**src/rtl/spi_debug_master.sv**
```systemverilog
// spi_debug_master
// ----------------
// SPI mode-0 master for the pipeline debug bus. It runs one full-duplex
// NB_BITS word, MSB first, to one stage slave per request. The debug
// controller sees a simple start/done interface.
//
// Ports
//   i_clk      system clock
//   i_rst      synchronous reset, active low
//   i_start    transfer request, only looked at while idle
//   i_cs_sel   slave index, captured together with i_start
//   i_tx_data  word to send, captured together with i_start
//   i_MISO     serial return data from the selected slave
//   o_rx_data  last received word, updated in the DONE cycle
//   o_done     one-cycle end-of-transfer pulse
//   o_busy     high while a transfer is in progress
//   o_SCLK     serial clock, idles low
//   o_MOSI     serial data to the slaves
//   o_SPI_cs   active-low chip selects, idle all ones
module spi_debug_master #(
    parameter int NB_BITS  = 32,
    parameter int NB_CS    = 4,
    parameter int NB_SEL   = 2,
    parameter int CLK_DIV  = 4,
    parameter int CS_SETUP = 2,
    parameter int CS_HOLD  = 2
) (
    input  logic               i_clk,
    input  logic               i_rst,
    input  logic               i_start,
    input  logic [NB_SEL-1:0]  i_cs_sel,
    input  logic [NB_BITS-1:0] i_tx_data,
    input  logic               i_MISO,
    output logic [NB_BITS-1:0] o_rx_data,
    output logic               o_done,
    output logic               o_busy,
    output logic               o_SCLK,
    output logic               o_MOSI,
    output logic [NB_CS-1:0]   o_SPI_cs
);

    localparam int CNT_W = 16;
    localparam int BIT_W = (NB_BITS > 1) ? $clog2(NB_BITS) : 1;

    localparam logic [CNT_W-1:0] SETUP_LAST = CNT_W'(CS_SETUP - 1);
    localparam logic [CNT_W-1:0] DIV_LAST   = CNT_W'(CLK_DIV - 1);
    localparam logic [CNT_W-1:0] HOLD_LAST  = CNT_W'(CS_HOLD - 1);
    localparam logic [BIT_W-1:0] BIT_LAST   = BIT_W'(NB_BITS - 1);

    typedef enum logic [2:0] {
        ST_IDLE,
        ST_SETUP,
        ST_XFER,
        ST_HOLD,
        ST_DONE
    } state_t;

    state_t             state_q;
    logic [CNT_W-1:0]   cnt_q;      // cycles spent in the current phase
    logic [BIT_W-1:0]   bit_q;      // index of the bit being transferred
    logic [NB_BITS-1:0] tx_q;       // tx_q[NB_BITS-1] is the bit on MOSI
    logic [NB_BITS-1:0] rx_q;
    logic [NB_BITS-1:0] rx_data_q;
    logic               done_q;
    logic               busy_q;
    logic               sclk_q;     // doubles as the XFER half-period phase
    logic               mosi_q;
    logic [NB_CS-1:0]   cs_q;       // holds the captured slave select

    always_ff @(posedge i_clk) begin
        if (!i_rst) begin
            state_q   <= ST_IDLE;
            cnt_q     <= '0;
            bit_q     <= '0;
            tx_q      <= '0;
            rx_q      <= '0;
            rx_data_q <= '0;
            done_q    <= 1'b0;
            busy_q    <= 1'b0;
            sclk_q    <= 1'b0;
            mosi_q    <= 1'b0;
            cs_q      <= '1;
        end else begin
            case (state_q)
                ST_IDLE: begin
                    done_q <= 1'b0;
                    if (i_start) begin
                        tx_q    <= i_tx_data;
                        mosi_q  <= i_tx_data[NB_BITS-1];
                        cs_q    <= ~(NB_CS'(1) << i_cs_sel);
                        busy_q  <= 1'b1;
                        cnt_q   <= '0;
                        bit_q   <= '0;
                        state_q <= ST_SETUP;
                    end
                end

                ST_SETUP: begin
                    if (cnt_q == SETUP_LAST) begin
                        cnt_q   <= '0;
                        state_q <= ST_XFER;
                    end else begin
                        cnt_q <= cnt_q + 1'b1;
                    end
                end

                ST_XFER: begin
                    if (cnt_q != DIV_LAST) begin
                        cnt_q <= cnt_q + 1'b1;
                    end else if (!sclk_q) begin
                        // end of low phase: rising edge, slave samples MOSI
                        cnt_q  <= '0;
                        sclk_q <= 1'b1;
                    end else begin
                        // End of high phase: falling edge. MISO has been
                        // stable for a full half-period here, so it is
                        // captured now, and MOSI moves to the next bit.
                        cnt_q  <= '0;
                        sclk_q <= 1'b0;
                        rx_q   <= {rx_q[NB_BITS-2:0], i_MISO};
                        tx_q   <= {tx_q[NB_BITS-2:0], 1'b0};
                        if (bit_q == BIT_LAST) begin
                            mosi_q  <= 1'b0;
                            state_q <= ST_HOLD;
                        end else begin
                            mosi_q <= tx_q[NB_BITS-2];
                            bit_q  <= bit_q + 1'b1;
                        end
                    end
                end

                ST_HOLD: begin
                    if (cnt_q == HOLD_LAST) begin
                        cnt_q     <= '0;
                        cs_q      <= '1;
                        busy_q    <= 1'b0;
                        done_q    <= 1'b1;
                        rx_data_q <= rx_q;
                        state_q   <= ST_DONE;
                    end else begin
                        cnt_q <= cnt_q + 1'b1;
                    end
                end

                ST_DONE: begin
                    done_q  <= 1'b0;
                    state_q <= ST_IDLE;
                end

                default: begin
                    state_q <= ST_IDLE;
                end
            endcase
        end
    end

    assign o_rx_data = rx_data_q;
    assign o_done    = done_q;
    assign o_busy    = busy_q;
    assign o_SCLK    = sclk_q;
    assign o_MOSI    = mosi_q;
    assign o_SPI_cs  = cs_q;

endmodule

```
**config.mk**
```make
export PLATFORM = ihp-sg13g2
export DESIGN_NAME = spi_debug_master
export DESIGN_NICKNAME = d
export VERILOG_FILES = /design/src/rtl/spi_debug_master.sv
export SDC_FILE = /design/constraint.sdc
export NUM_CORES = 1
export LEC_CHECK = 0
export BUFFER_PORTS_ARGS = -buffer_cell sg13g2_buf_1
export CORE_ASPECT_RATIO = 1.2
export CORE_MARGIN = 25
export CORE_UTILIZATION = 45
export DETAILED_ROUTE_END_ITERATION = 10
export PLACE_DENSITY = 0.72
export SLEW_MARGIN = 25
export SYNTH_ARGS = -nofsm -noshare
export SYNTH_HDL_FRONTEND = slang
export SYNTH_SLANG_ARGS = --single-unit
```
**constraint.sdc**
```tcl
create_clock -name i_clk -period 3.39 [get_ports i_clk]
set_input_delay 0.678 -clock i_clk [delete_from_list [all_inputs] [get_ports i_clk]]
set_output_delay 0.678 -clock i_clk [all_outputs]
set_load 0.02 [all_outputs]
```
==> flow_metrics.env, run 1 <==
export IMPL_max_freq_ghz=0.501
export IMPL_nFillCells=1397
export IMPL_grt_pass1_wl_mm=33.9
export IMPL_drt_iter0_markers=264
export IMPL_row_count=46
export IMPL_worstSetupStartpointType="register"
export IMPL_pin_count=78
export IMPL_path_max_fanout=8
export IMPL_yosysSeqAreaShare_pct=52.7
export IMPL_die_h_um=228
export IMPL_rsz0062_at_grt="false"
export IMPL_setup_violations=0
export IMPL_skew_ns=0.00499
export IMPL_drv_fanout=1
export IMPL_path_class="register to register"
export IMPL_cts_max_path_buffers=3
export IMPL_worst_slew_pin_slew_ns=0.480
export IMPL_fin_nets=1026
export IMPL_avgRoutedWirePerCell_um=21.3
export IMPL_grt_max_degree=17
export IMPL_yosysWarnings=1
export IMPL_report_final_hold_viol_count=0
export IMPL_place_hpwl_mm=15.8
export IMPL_htree_levels=5
export IMPL_cts_setup_buffers=0
export IMPL_yosysTopAreaCell="dfrbpq_1"
export IMPL_slew_viol_final=0
export IMPL_crit_chain="nor4_2 > nand3_1 > nor3_2 > buf_1 > buf_1 > nand2_2 > a21oi_2"
export IMPL_synthFlopType="dfrbpq_1"
export IMPL_core_um2=25600
export IMPL_vias=5240
export IMPL_antenna_found_initial=0
export IMPL_via_per_inst=5.31
export IMPL_multi_input_area_um2=4750
export IMPL_hp_class="register to register"
export IMPL_drc_errors=0
export IMPL_cp_required_ns=3.63
export IMPL_seqCellArea_um2=6220
export IMPL_ys_types=33
export IMPL_period_share_pct=58.9
export IMPL_violations="max-fanout violations"
export IMPL_die_area_um2=45000
export IMPL_crit_family="simple AND/OR/NAND/NOR gates"
export IMPL_final_instance_count_excl_fill=987
export IMPL_crit_path_frequent_cell="buf_1"
export IMPL_yosysMostFrequentCell="nand2_1"
export IMPL_maxSlewHeadroom_pct=80.9
export IMPL_die_w_um=198
export IMPL_period_needed_ns=2.00
export IMPL_ys_ff_latch=127
export IMPL_area_delta_synth_final_pct=23.6
export IMPL_grt_pass1_vias=5390
export IMPL_finalWirelength_mm=21.0
export IMPL_leakagePower_nw=764
export IMPL_clockRootBuffer="buf_8"
export IMPL_grt_total_usage_pct=6.47
export IMPL_cts_buffers=49
export IMPL_initial_core_util_pct=46.1
export IMPL_powerDensity_nw_per_um2=290
export IMPL_antenna_cells=0
export IMPL_cts_repair_resize_count=0
export IMPL_avgSynthCellArea_um2=16.2
export IMPL_drt_first_pass_iters=4
export IMPL_overflow=0
export IMPL_drive_gt1_share_pct=11.6
export IMPL_synth_area_um2=11800
export IMPL_path_clk_slew_ns=0.02
export IMPL_dp_cells=937
export IMPL_synth_top_area_share_pct=52.7
export IMPL_crit_buf_inv=2
export IMPL_max_vdd_ir_drop_mv=4.80
export IMPL_cap_viol_max_count=0
export IMPL_gp_congestion=0.524
export IMPL_antenna_left=0
export IMPL_critical_path_arrival_ns=2.23
export IMPL_worstSetupEndpointType="register"
export IMPL_cpPeakStageDelay_ns=0.39
export IMPL_synthTopCellsByCount="143 x nand2_1, 127 x dfrbpq_1, 79 x a21oi_1"
export IMPL_clock_latency_ns=0.37
export IMPL_cp_slowest_cell="nor4_2"
export IMPL_tapCellCount=0
export IMPL_hold_buffers=0
export IMPL_io_buffers=77
export IMPL_cts_sinks=127
export IMPL_synth_cells=730
export IMPL_status="finished with violations"
export IMPL_tns_ns=0
export IMPL_synth_area_leaders="dfrbpq_1 53%, nand2_1 8.8%, a21oi_1 6.1%"
export IMPL_cts_tree="built"
-- per-stage QoR --
step	hold slack [ns]	cell area [um^2]	utilization, %	worst slack [ns]	power (mW)
global route	0.294	14600	57.0	1.25	4.37
CTS	0.284	14600	57.0	1.40	4.26
detailed placement	0.277	13100	51.1	1.40	2.30
floorplan	0.264	12700	-	1.96	2.25
global placement	0.273	13100	51.1	1.45	2.30
finish	0.283	14600	57.0	1.39	4.24
-- worst paths after layout --
kind / from / to / slack [ns] / cells after the start
worst max-delay path: cnt_q[11]$_SDFFE_PN0P_ / rx_q[5]$_SDFFE_PN0P_ / 1.39 / 7
worst min-delay path: tx_q[25]$_SDFFE_PN0P_ / tx_q[25]$_SDFFE_PN0P_ / 0.28 / 2
worst max register to register: cnt_q[11]$_SDFFE_PN0P_ / rx_q[5]$_SDFFE_PN0P_ / 1.39 / 7
worst min register to register: tx_q[25]$_SDFFE_PN0P_ / tx_q[25]$_SDFFE_PN0P_ / 0.28 / 2
-- cells by family (layout without fill, tap and decap cells) --
kind of cell           Yosys count  count (layout)  synth area share [%]
other                            1             127                0.0614
flip-flops                     127             127                  52.7
AO/OA/AOI/OAI                  187             187                  15.9
buffers and inverters           94             225                  7.06
XOR/XNOR                        11              11                  1.35
multiplexers                     4               4                 0.614
AND/OR/NAND/NOR                306             306                  22.3
-- state kept, by name, indices dropped and copies added (netlist names) --
register	cells
o_busy	1
o_rx_data	32
o_SCLK	1
tx_q	31
bit_q	5
cnt_q	16
state_q	3
o_done	1
o_MOSI	1
o_SPI_cs	4
rx_q	32
-- placed cells by master (no fill, tap or decap) --
| cell | count |
|---|---|
| a21o_1 | 4 |
| a21oi_1 | 79 |
| a21oi_2 | 31 |
| and2_1 | 11 |
| and3_1 | 4 |
| and4_1 | 3 |
| buf_1 | 138 |
| buf_16 | 16 |
| buf_8 | 33 |
| dfrbpq_1 | 127 |
| inv_1 | 38 |
| mux2_1 | 4 |
| nand2_1 | 143 |
| nand2_2 | 30 |
| nand2b_1 | 37 |
| nand3_1 | 18 |
| nand3b_1 | 3 |
| nand4_1 | 8 |
| nor2_1 | 22 |
| nor2b_1 | 5 |
| nor3_1 | 10 |
| nor3_2 | 1 |
| nor4_1 | 6 |
| nor4_2 | 2 |
| o21ai_1 | 73 |
| or2_1 | 1 |
| or3_1 | 1 |
| or3_2 | 1 |
| tiehi | 127 |
| xnor2_1 | 2 |
| xor2_1 | 9 |
-- cell type report --
| class | count | area share [%] |
|---|---|---|
| Clock buffer | 49 | 10.3 |
| Clock inverter | 1 | 0.0373 |
| Inverter | 37 | 1.38 |
| Multi-Input combinational cell | 508 | 32.5 |
| Sequential cell | 127 | 42.6 |
| Tie cell | 127 | 6.31 |
| Timing Repair Buffer | 138 | 6.86 |
-- metal layers --
layer / vias to the layer above / GRT usage [%] / wire [um]
Metal2: 2301 / 16.4 / 11700
Metal3: 38 / 10.1 / 9150
Metal4: 0 / 0.00985 / 132
Metal5: - / 0 / 0
Metal1: 2901 / - / -
-- worst reg2reg max path, stage by stage, from the launching register on --
cell and delay [ns]:
dfrbpq_1 0.23, nor4_2 0.40, nand3_1 0.21, nor3_2 0.30
buf_1 0.28, buf_1 0.28, nand2_2 0.10, a21oi_2 0.07
-- power breakdown --
group / internal (mW) / switching (mW) / total, mW
logic: 0.0669 / 0.121 / 0.188
clock network: 1.40 / 0.552 / 1.95
registers: 2.09 / 0.0162 / 2.10
total: 3.55 / 0.689 / 4.24
Power figures use the tool's default switching activity.
==> run 2: changes to the inputs <==
--- a/config.mk
+++ b/config.mk
@@ -5,12 +5,13 @@
 export SDC_FILE = /design/constraint.sdc
 export NUM_CORES = 1
 export LEC_CHECK = 0
+export ABC_AREA = 1
 export BUFFER_PORTS_ARGS = -buffer_cell sg13g2_buf_1
 export CORE_ASPECT_RATIO = 1.2
 export CORE_MARGIN = 25
 export CORE_UTILIZATION = 45
 export DETAILED_ROUTE_END_ITERATION = 10
-export PLACE_DENSITY = 0.72
+export PLACE_DENSITY = 0.73
 export SLEW_MARGIN = 25
 export SYNTH_ARGS = -nofsm -noshare
 export SYNTH_HDL_FRONTEND = slang
==> constraint.sdc (replaced) <==
create_clock -name i_clk -period 2.1 [get_ports i_clk]
set_input_delay 0.42 -clock i_clk [delete_from_list [all_inputs] [get_ports i_clk]]
set_output_delay 0.42 -clock i_clk [all_outputs]
set_load 0.02 [all_outputs]
==> flow_metrics.env, run 2 <==
export IMPL_clockRootBuffer="buf_8"
export IMPL_preCtsSetupSlack_ns=0.402
export IMPL_avgRoutedWirePerCell_um=19.4
export IMPL_cts_max_path_buffers=3
export IMPL_max_freq_ghz=0.635
export IMPL_min_path_cells=3
export IMPL_synth_top_area_share_pct=54.0
export IMPL_synth_area_um2=11500
export IMPL_setup_violations=0
export IMPL_yosysTopAreaCell="dfrbpq_1"
export IMPL_cts_repair_resize_count=0
export IMPL_maxSlewHeadroom_pct=83.5
export IMPL_place_hpwl_mm=15.4
export IMPL_ys_ff_latch=127
export IMPL_slew_viol_final=0
export IMPL_tapCellCount=0
export IMPL_fin_ws_ns=0.526
export IMPL_cts_tree="built"
export IMPL_path_clk_slew_ns=0.02
export IMPL_finalWirelength_mm=19.9
export IMPL_worstSetupStartpointType="register"
export IMPL_cts_setup_buffers=0
export IMPL_rsz0062_at_grt="false"
export IMPL_path_depth=10
export IMPL_cpPeakStageDelay_ns=0.26
export IMPL_ys_types=24
export IMPL_clock_latency_ns=0.37
export IMPL_cts_buffers=49
export IMPL_io_buffers=77
export IMPL_crit_family="simple AND/OR/NAND/NOR gates"
export IMPL_crit_path_frequent_cell="nor2_2"
export IMPL_fin_nets=1066
export IMPL_cap_viol_max_count=0
export IMPL_synth_area_leaders="dfrbpq_1 54%, a21oi_1 9.2%, nor2_2 6.1%"
export IMPL_path_class="register to register"
export IMPL_row_count=45
export IMPL_grt_total_usage_pct=6.14
export IMPL_layout_commonest_cell="buf_1"
export IMPL_critical_path_arrival_ns=1.81
export IMPL_grt_pass1_wl_mm=32.0
export IMPL_gp_congestion=0.516
export IMPL_drv_fanout=1
export IMPL_die_h_um=225
export IMPL_skew_ns=0.0161
export IMPL_status="finished with violations"
export IMPL_path_max_fanout=8
export IMPL_max_vdd_ir_drop_mv=5.87
export IMPL_overflow=0
export IMPL_powerDensity_nw_per_um2=608
export IMPL_cp_required_ns=2.34
export IMPL_cp_slowest_cell="buf_1"
export IMPL_period_share_pct=75.0
export IMPL_rr_worst_depth=10
export IMPL_grt_pass1_vias=5252
export IMPL_violations="max-fanout violations"
export IMPL_vias=5267
export IMPL_leakagePower_nw=720
export IMPL_final_cell_mix="143 x buf_1, 127 x dfrbpq_1, 127 x tiehi, 117 x a21oi_1, 98 x inv_1"
export IMPL_worstSetupEndpointType="register"
export IMPL_use_metal4_pct=0.0596
export IMPL_antenna_left=0
export IMPL_dp_cells=977
export IMPL_synth_cells=749
export IMPL_drive_gt1_share_pct=12.5
export IMPL_report_final_hold_viol_count=0
export IMPL_use_metal3_pct=9.43
export IMPL_antenna_cells=0
export IMPL_core_um2=24700
export IMPL_pin_count=78
export IMPL_hold_buffers=0
export IMPL_drc_errors=0
export IMPL_crit_chain="nor2_1 > nand3_1 > nor2_2 > nand2_2 > nand2_2 > nand3_1 > inv_4 > buf_1 > nor2_2 > nor2_2"
export IMPL_die_area_um2=44200
export IMPL_synthFlopType="dfrbpq_1"
export IMPL_avgSynthCellArea_um2=15.4
export IMPL_grt_busiest_layer="Metal2"
export IMPL_period_needed_ns=1.57
export IMPL_synthTopCellsByCount="127 x dfrbpq_1, 117 x a21oi_1, 97 x inv_1"
export IMPL_htree_levels=5
export IMPL_yosysSeqAreaShare_pct=54.0
export IMPL_crit_buf_inv=2
export IMPL_worst_slew_pin_slew_ns=0.413
export IMPL_hp_class="input pin to register"
export IMPL_grt_metal2_usage_pct=15.8
export IMPL_final_instance_count_excl_fill=1027
export IMPL_drt_iter0_markers=273
export IMPL_via_per_inst=5.13
export IMPL_grt_max_degree=17
export IMPL_drt_first_pass_iters=4
export IMPL_initial_core_util_pct=46.6
export IMPL_yosysMostFrequentCell="dfrbpq_1"
export IMPL_cts_sinks=127
export IMPL_die_w_um=196
export IMPL_yosysWarnings=1
export IMPL_antenna_found_initial=0
export IMPL_tns_ns=0
export IMPL_area_delta_synth_final_pct=26.7
==> run 2: cell count changes in the layout (fill, tap and decap cells not counted), moves of 9 or more <==
| cell | previous run | this run |
|---|---|---|
| nor2b_1 | 5 | 36 |
| a21oi_1 | 79 | 117 |
| nand3_1 | 18 | 42 |
| and2_1 | 11 | 0 |
| xor2_1 | 9 | 0 |
| inv_1 | 38 | 98 |
| nand2_1 | 143 | 68 |
| a21oi_2 | 31 | 0 |
| nor2_2 | 0 | 65 |
| nand2b_1 | 37 | 2 |
| nand2_2 | 30 | 4 |
==> run 2: worst reg2reg max path, stage by stage, from the launching register on <==
cell and delay [ns]:
dfrbpq_1 0.21, nor2_1 0.08, nand3_1 0.11, nor2_2 0.14, nand2_2 0.10, nand2_2 0.08, nand3_1 0.23, inv_4 0.11
buf_1 0.26, nor2_2 0.08, nor2_2 0.06
==> run 2: layout make-up <==
class                   instances  area, um^2
fillers                      1329       10100
flip-flops and latches        127        6220
multi-input cells             474        4300
clock buffers                  49        1500
repair buffers                148        1090
tie cells                     127         922
inverters                     101         561
clock inverters                 1        5.44
==> run 2: layer usage <==
metal,vias to the layer above,routed length (um)
Metal1,2975,-
Metal3,60,8680
Metal5,-,0
Metal2,2232,10800
Metal4,0,441
==> run 2: cells by family after synthesis <==
group / Yosys count / share of synthesized area (%)
other: 1 / 0.0630
flip-flops: 127 / 54.0
AO/OA/AOI/OAI: 200 / 15.9
buffers and inverters: 147 / 8.66
AND/OR/NAND/NOR: 274 / 21.4
==> run 2: path summary, 6_finish.rpt <==
path,slack (ns),from,to
worst max register to register,0.53,cnt_q[13]$_SDFFE_PN0P_,tx_q[23]$_SDFFE_PN0P_
worst min-delay path,0.27,i_tx_data[0],tx_q[0]$_SDFFE_PN0P_
worst min register to register,0.28,o_rx_data[16]$_SDFFE_PN0P_,o_rx_data[16]$_SDFFE_PN0P_
worst max-delay path,0.53,cnt_q[13]$_SDFFE_PN0P_,tx_q[23]$_SDFFE_PN0P_
==> run 2: report_power, final <==
group	total, mW	switching (mW)	internal, mW
Clock	3.14	0.886	2.25
Sequential	3.99	0.173	3.81
Combinational	1.75	1.13	0.617
==> run 2: metrics by stage <==
step | cell area (um^2) | hold slack [ns] | power, mW | utilization (%)
after detailed placement | 13100 | 0.279 | 5.76 | 52.9
after floorplan | 12400 | 0.268 | 5.43 | -
after global placement | 13100 | 0.275 | 5.72 | 52.9
after CTS | 14600 | 0.246 | 8.93 | 59.0
after global routing | 14600 | 0.260 | 9.30 | 59.0
final | 14600 | 0.268 | 8.88 | 59.0
==> run 3: changes to the inputs <==
--- a/config.mk
+++ b/config.mk
@@ -5,13 +5,13 @@
 export SDC_FILE = /design/constraint.sdc
 export NUM_CORES = 1
 export LEC_CHECK = 0
-export ABC_AREA = 1
+export ABC_AREA = 0
 export BUFFER_PORTS_ARGS = -buffer_cell sg13g2_buf_1
 export CORE_ASPECT_RATIO = 1.2
 export CORE_MARGIN = 25
 export CORE_UTILIZATION = 45
 export DETAILED_ROUTE_END_ITERATION = 10
-export PLACE_DENSITY = 0.73
+export PLACE_DENSITY = 0.72
 export SLEW_MARGIN = 25
 export SYNTH_ARGS = -nofsm -noshare
 export SYNTH_HDL_FRONTEND = slang
==> constraint.sdc (replaced) <==
create_clock -name i_clk -period 1.6 [get_ports i_clk]
set_input_delay 0.32 -clock i_clk [delete_from_list [all_inputs] [get_ports i_clk]]
set_output_delay 0.32 -clock i_clk [all_outputs]
set_load 0.02 [all_outputs]
==> flow_metrics.env, run 3 (synthesized netlist as in run 1, its figures left out) <==
export IMPL_status="finished with violations"
export IMPL_violations="max-fanout violations"
export IMPL_dp_cells=960
export IMPL_cp_required_ns=1.84
export IMPL_crit_buf_inv=2
export IMPL_core_um2=25600
export IMPL_grt_max_degree=17
export IMPL_max_freq_ghz=0.683
export IMPL_cap_viol_max_count=0
export IMPL_fin_nets=1049
export IMPL_cts_setup_buffers=0
export IMPL_cpPeakStageDelay_ns=0.29
export IMPL_cts_buffers=49
export IMPL_nFillCells=1390
export IMPL_hp_class="input pin to register"
export IMPL_tns_ns=0
export IMPL_design_area_um2=14800
export IMPL_fin_total_pwr_mw=8.99
export IMPL_io_buffers=77
export IMPL_grt_pass1_vias=5559
export IMPL_htree_levels=5
export IMPL_critical_path_arrival_ns=1.71
export IMPL_drt_iter0_markers=230
export IMPL_via_per_inst=5.28
export IMPL_rr_worst_depth=7
export IMPL_cp_slowest_cell="and4_1"
export IMPL_area_delta_synth_final_pct=25.6
export IMPL_antenna_found_initial=0
export IMPL_worstSetupStartpointType="register"
export IMPL_overflow=0
export IMPL_pin_count=78
export IMPL_cts_max_path_buffers=3
export IMPL_row_count=46
export IMPL_tapCellCount=0
export IMPL_dr_wl_metal3_mm=9.25
export IMPL_endpoint="tx_q[8]$_SDFFE_PN0P_"
export IMPL_period_needed_ns=1.46
export IMPL_path_max_fanout=8
export IMPL_gp_congestion=0.527
export IMPL_critPathLaunch="cnt_q[7]$_SDFFE_PN0P_"
export IMPL_max_vdd_ir_drop_mv=13.3
export IMPL_fin_util_pct=57.9
export IMPL_maxSlewHeadroom_pct=85.1
export IMPL_finalWirelength_mm=21.2
export IMPL_skew_ns=0.00625
export IMPL_drv_fanout=1
export IMPL_cts_sinks=127
export IMPL_final_cell_mix="145 x buf_1, 143 x nand2_1, 127 x dfrbpq_1, 127 x tiehi, 79 x a21oi_1"
export IMPL_crit_chain="nor4_1 > and4_1 > a21oi_2 > buf_1 > buf_1 > o21ai_1 > a21oi_1"
export IMPL_path_depth=7
export IMPL_drt_first_pass_iters=4
export IMPL_crit_family="simple AND/OR/NAND/NOR gates"
export IMPL_drive_gt1_share_pct=13.0
export IMPL_setup_violations=0
export IMPL_path_clk_slew_ns=0.02
export IMPL_placed_cell_area_um2=13300
export IMPL_die_area_um2=45000
export IMPL_final_instance_count_excl_fill=1010
export IMPL_period_share_pct=91.6
export IMPL_antenna_cells=0
export IMPL_cts_tree="built"
export IMPL_path_class="register to register"
export IMPL_drc_errors=0
export IMPL_slew_viol_final=0
export IMPL_rr_endpoint="tx_q[8]$_SDFFE_PN0P_"
export IMPL_grt_total_usage_pct=6.53
export IMPL_clock_latency_ns=0.37
export IMPL_reg2reg_slack_ns=0.14
export IMPL_crit_path_frequent_cell="buf_1"
export IMPL_report_final_hold_viol_count=0
export IMPL_rsz0062_at_grt="false"
export IMPL_rr_startpoint="cnt_q[7]$_SDFFE_PN0P_"
export IMPL_powerDensity_nw_per_um2=606
export IMPL_worst_slew_pin_slew_ns=0.374
export IMPL_antenna_left=0
export IMPL_place_hpwl_mm=16.1
export IMPL_leakagePower_nw=754
export IMPL_die_h_um=228
export IMPL_worstSetupEndpointType="register"
export IMPL_metal2_length_mm=11.6
export IMPL_clockRootBuffer="buf_8"
export IMPL_grt_pass1_wl_mm=34.1
export IMPL_layout_commonest_cell="buf_1"
export IMPL_avgRoutedWirePerCell_um=21.0
export IMPL_die_w_um=198
export IMPL_vias=5333
export IMPL_wl_metal4_um=420
export IMPL_initial_core_util_pct=46.1
## run 3: cell type report
type,instances,area (um^2),area share (%)
multi-input cells,508,4760,32.1
flip-flops and latches,127,6220,41.9
clock buffers,49,1500,10.1
tie cells,127,922,6.21
clock inverters,1,5.44,0.0367
repair buffers,161,1230,8.27
inverters,37,201,1.36
## run 3: worst min-delay path by stage
stage	startpoint	endpoint	depth (start not counted)
detailed placement	tx_q[16]$_SDFFE_PN0P_	tx_q[16]$_SDFFE_PN0P_	2
global route	i_MISO	rx_q[0]$_SDFFE_PN0P_	3
CTS	i_MISO	rx_q[0]$_SDFFE_PN0P_	3
finish	i_MISO	rx_q[0]$_SDFFE_PN0P_	3
global placement	tx_q[19]$_SDFFE_PN0P_	tx_q[19]$_SDFFE_PN0P_	2
floorplan	tx_q[1]$_SDFFE_PN0P_	tx_q[1]$_SDFFE_PN0P_	2
## run 3: per-layer routing
layer / share of wire, % / up-vias / track usage (%)
Metal2: 54 / 2311 / 16.3
Metal3: 44 / 76 / 10.3
Metal5: 0.024 / - / 0
Metal4: 2.0 / 2 / 0.197
Metal1: - / 2944 / -
## run 3: worst min-delay path, cell delays in order
cell	delay, ns
buf_1	0.06
nand2_2	0.03
a21oi_2	0.05
## run 3: power by group
part	internal, mW	switching [mW]
clock network	2.96	1.17
registers	4.42	0.0350
logic	0.154	0.259
## run 3: repair_timing
item / CTS / global route
endpoints found under the setup margin: 0 / 37
hold buffers: 0 / 0
gates resized for setup: 0 / 1
## run 3: stage by stage
step                setup WS, ns  hold slack, ns
CTS                       0.0939           0.104
global route             0.00380           0.116
finish                     0.135           0.125
global placement           0.135           0.274
detailed placement         0.107           0.277
floorplan                  0.263           0.264
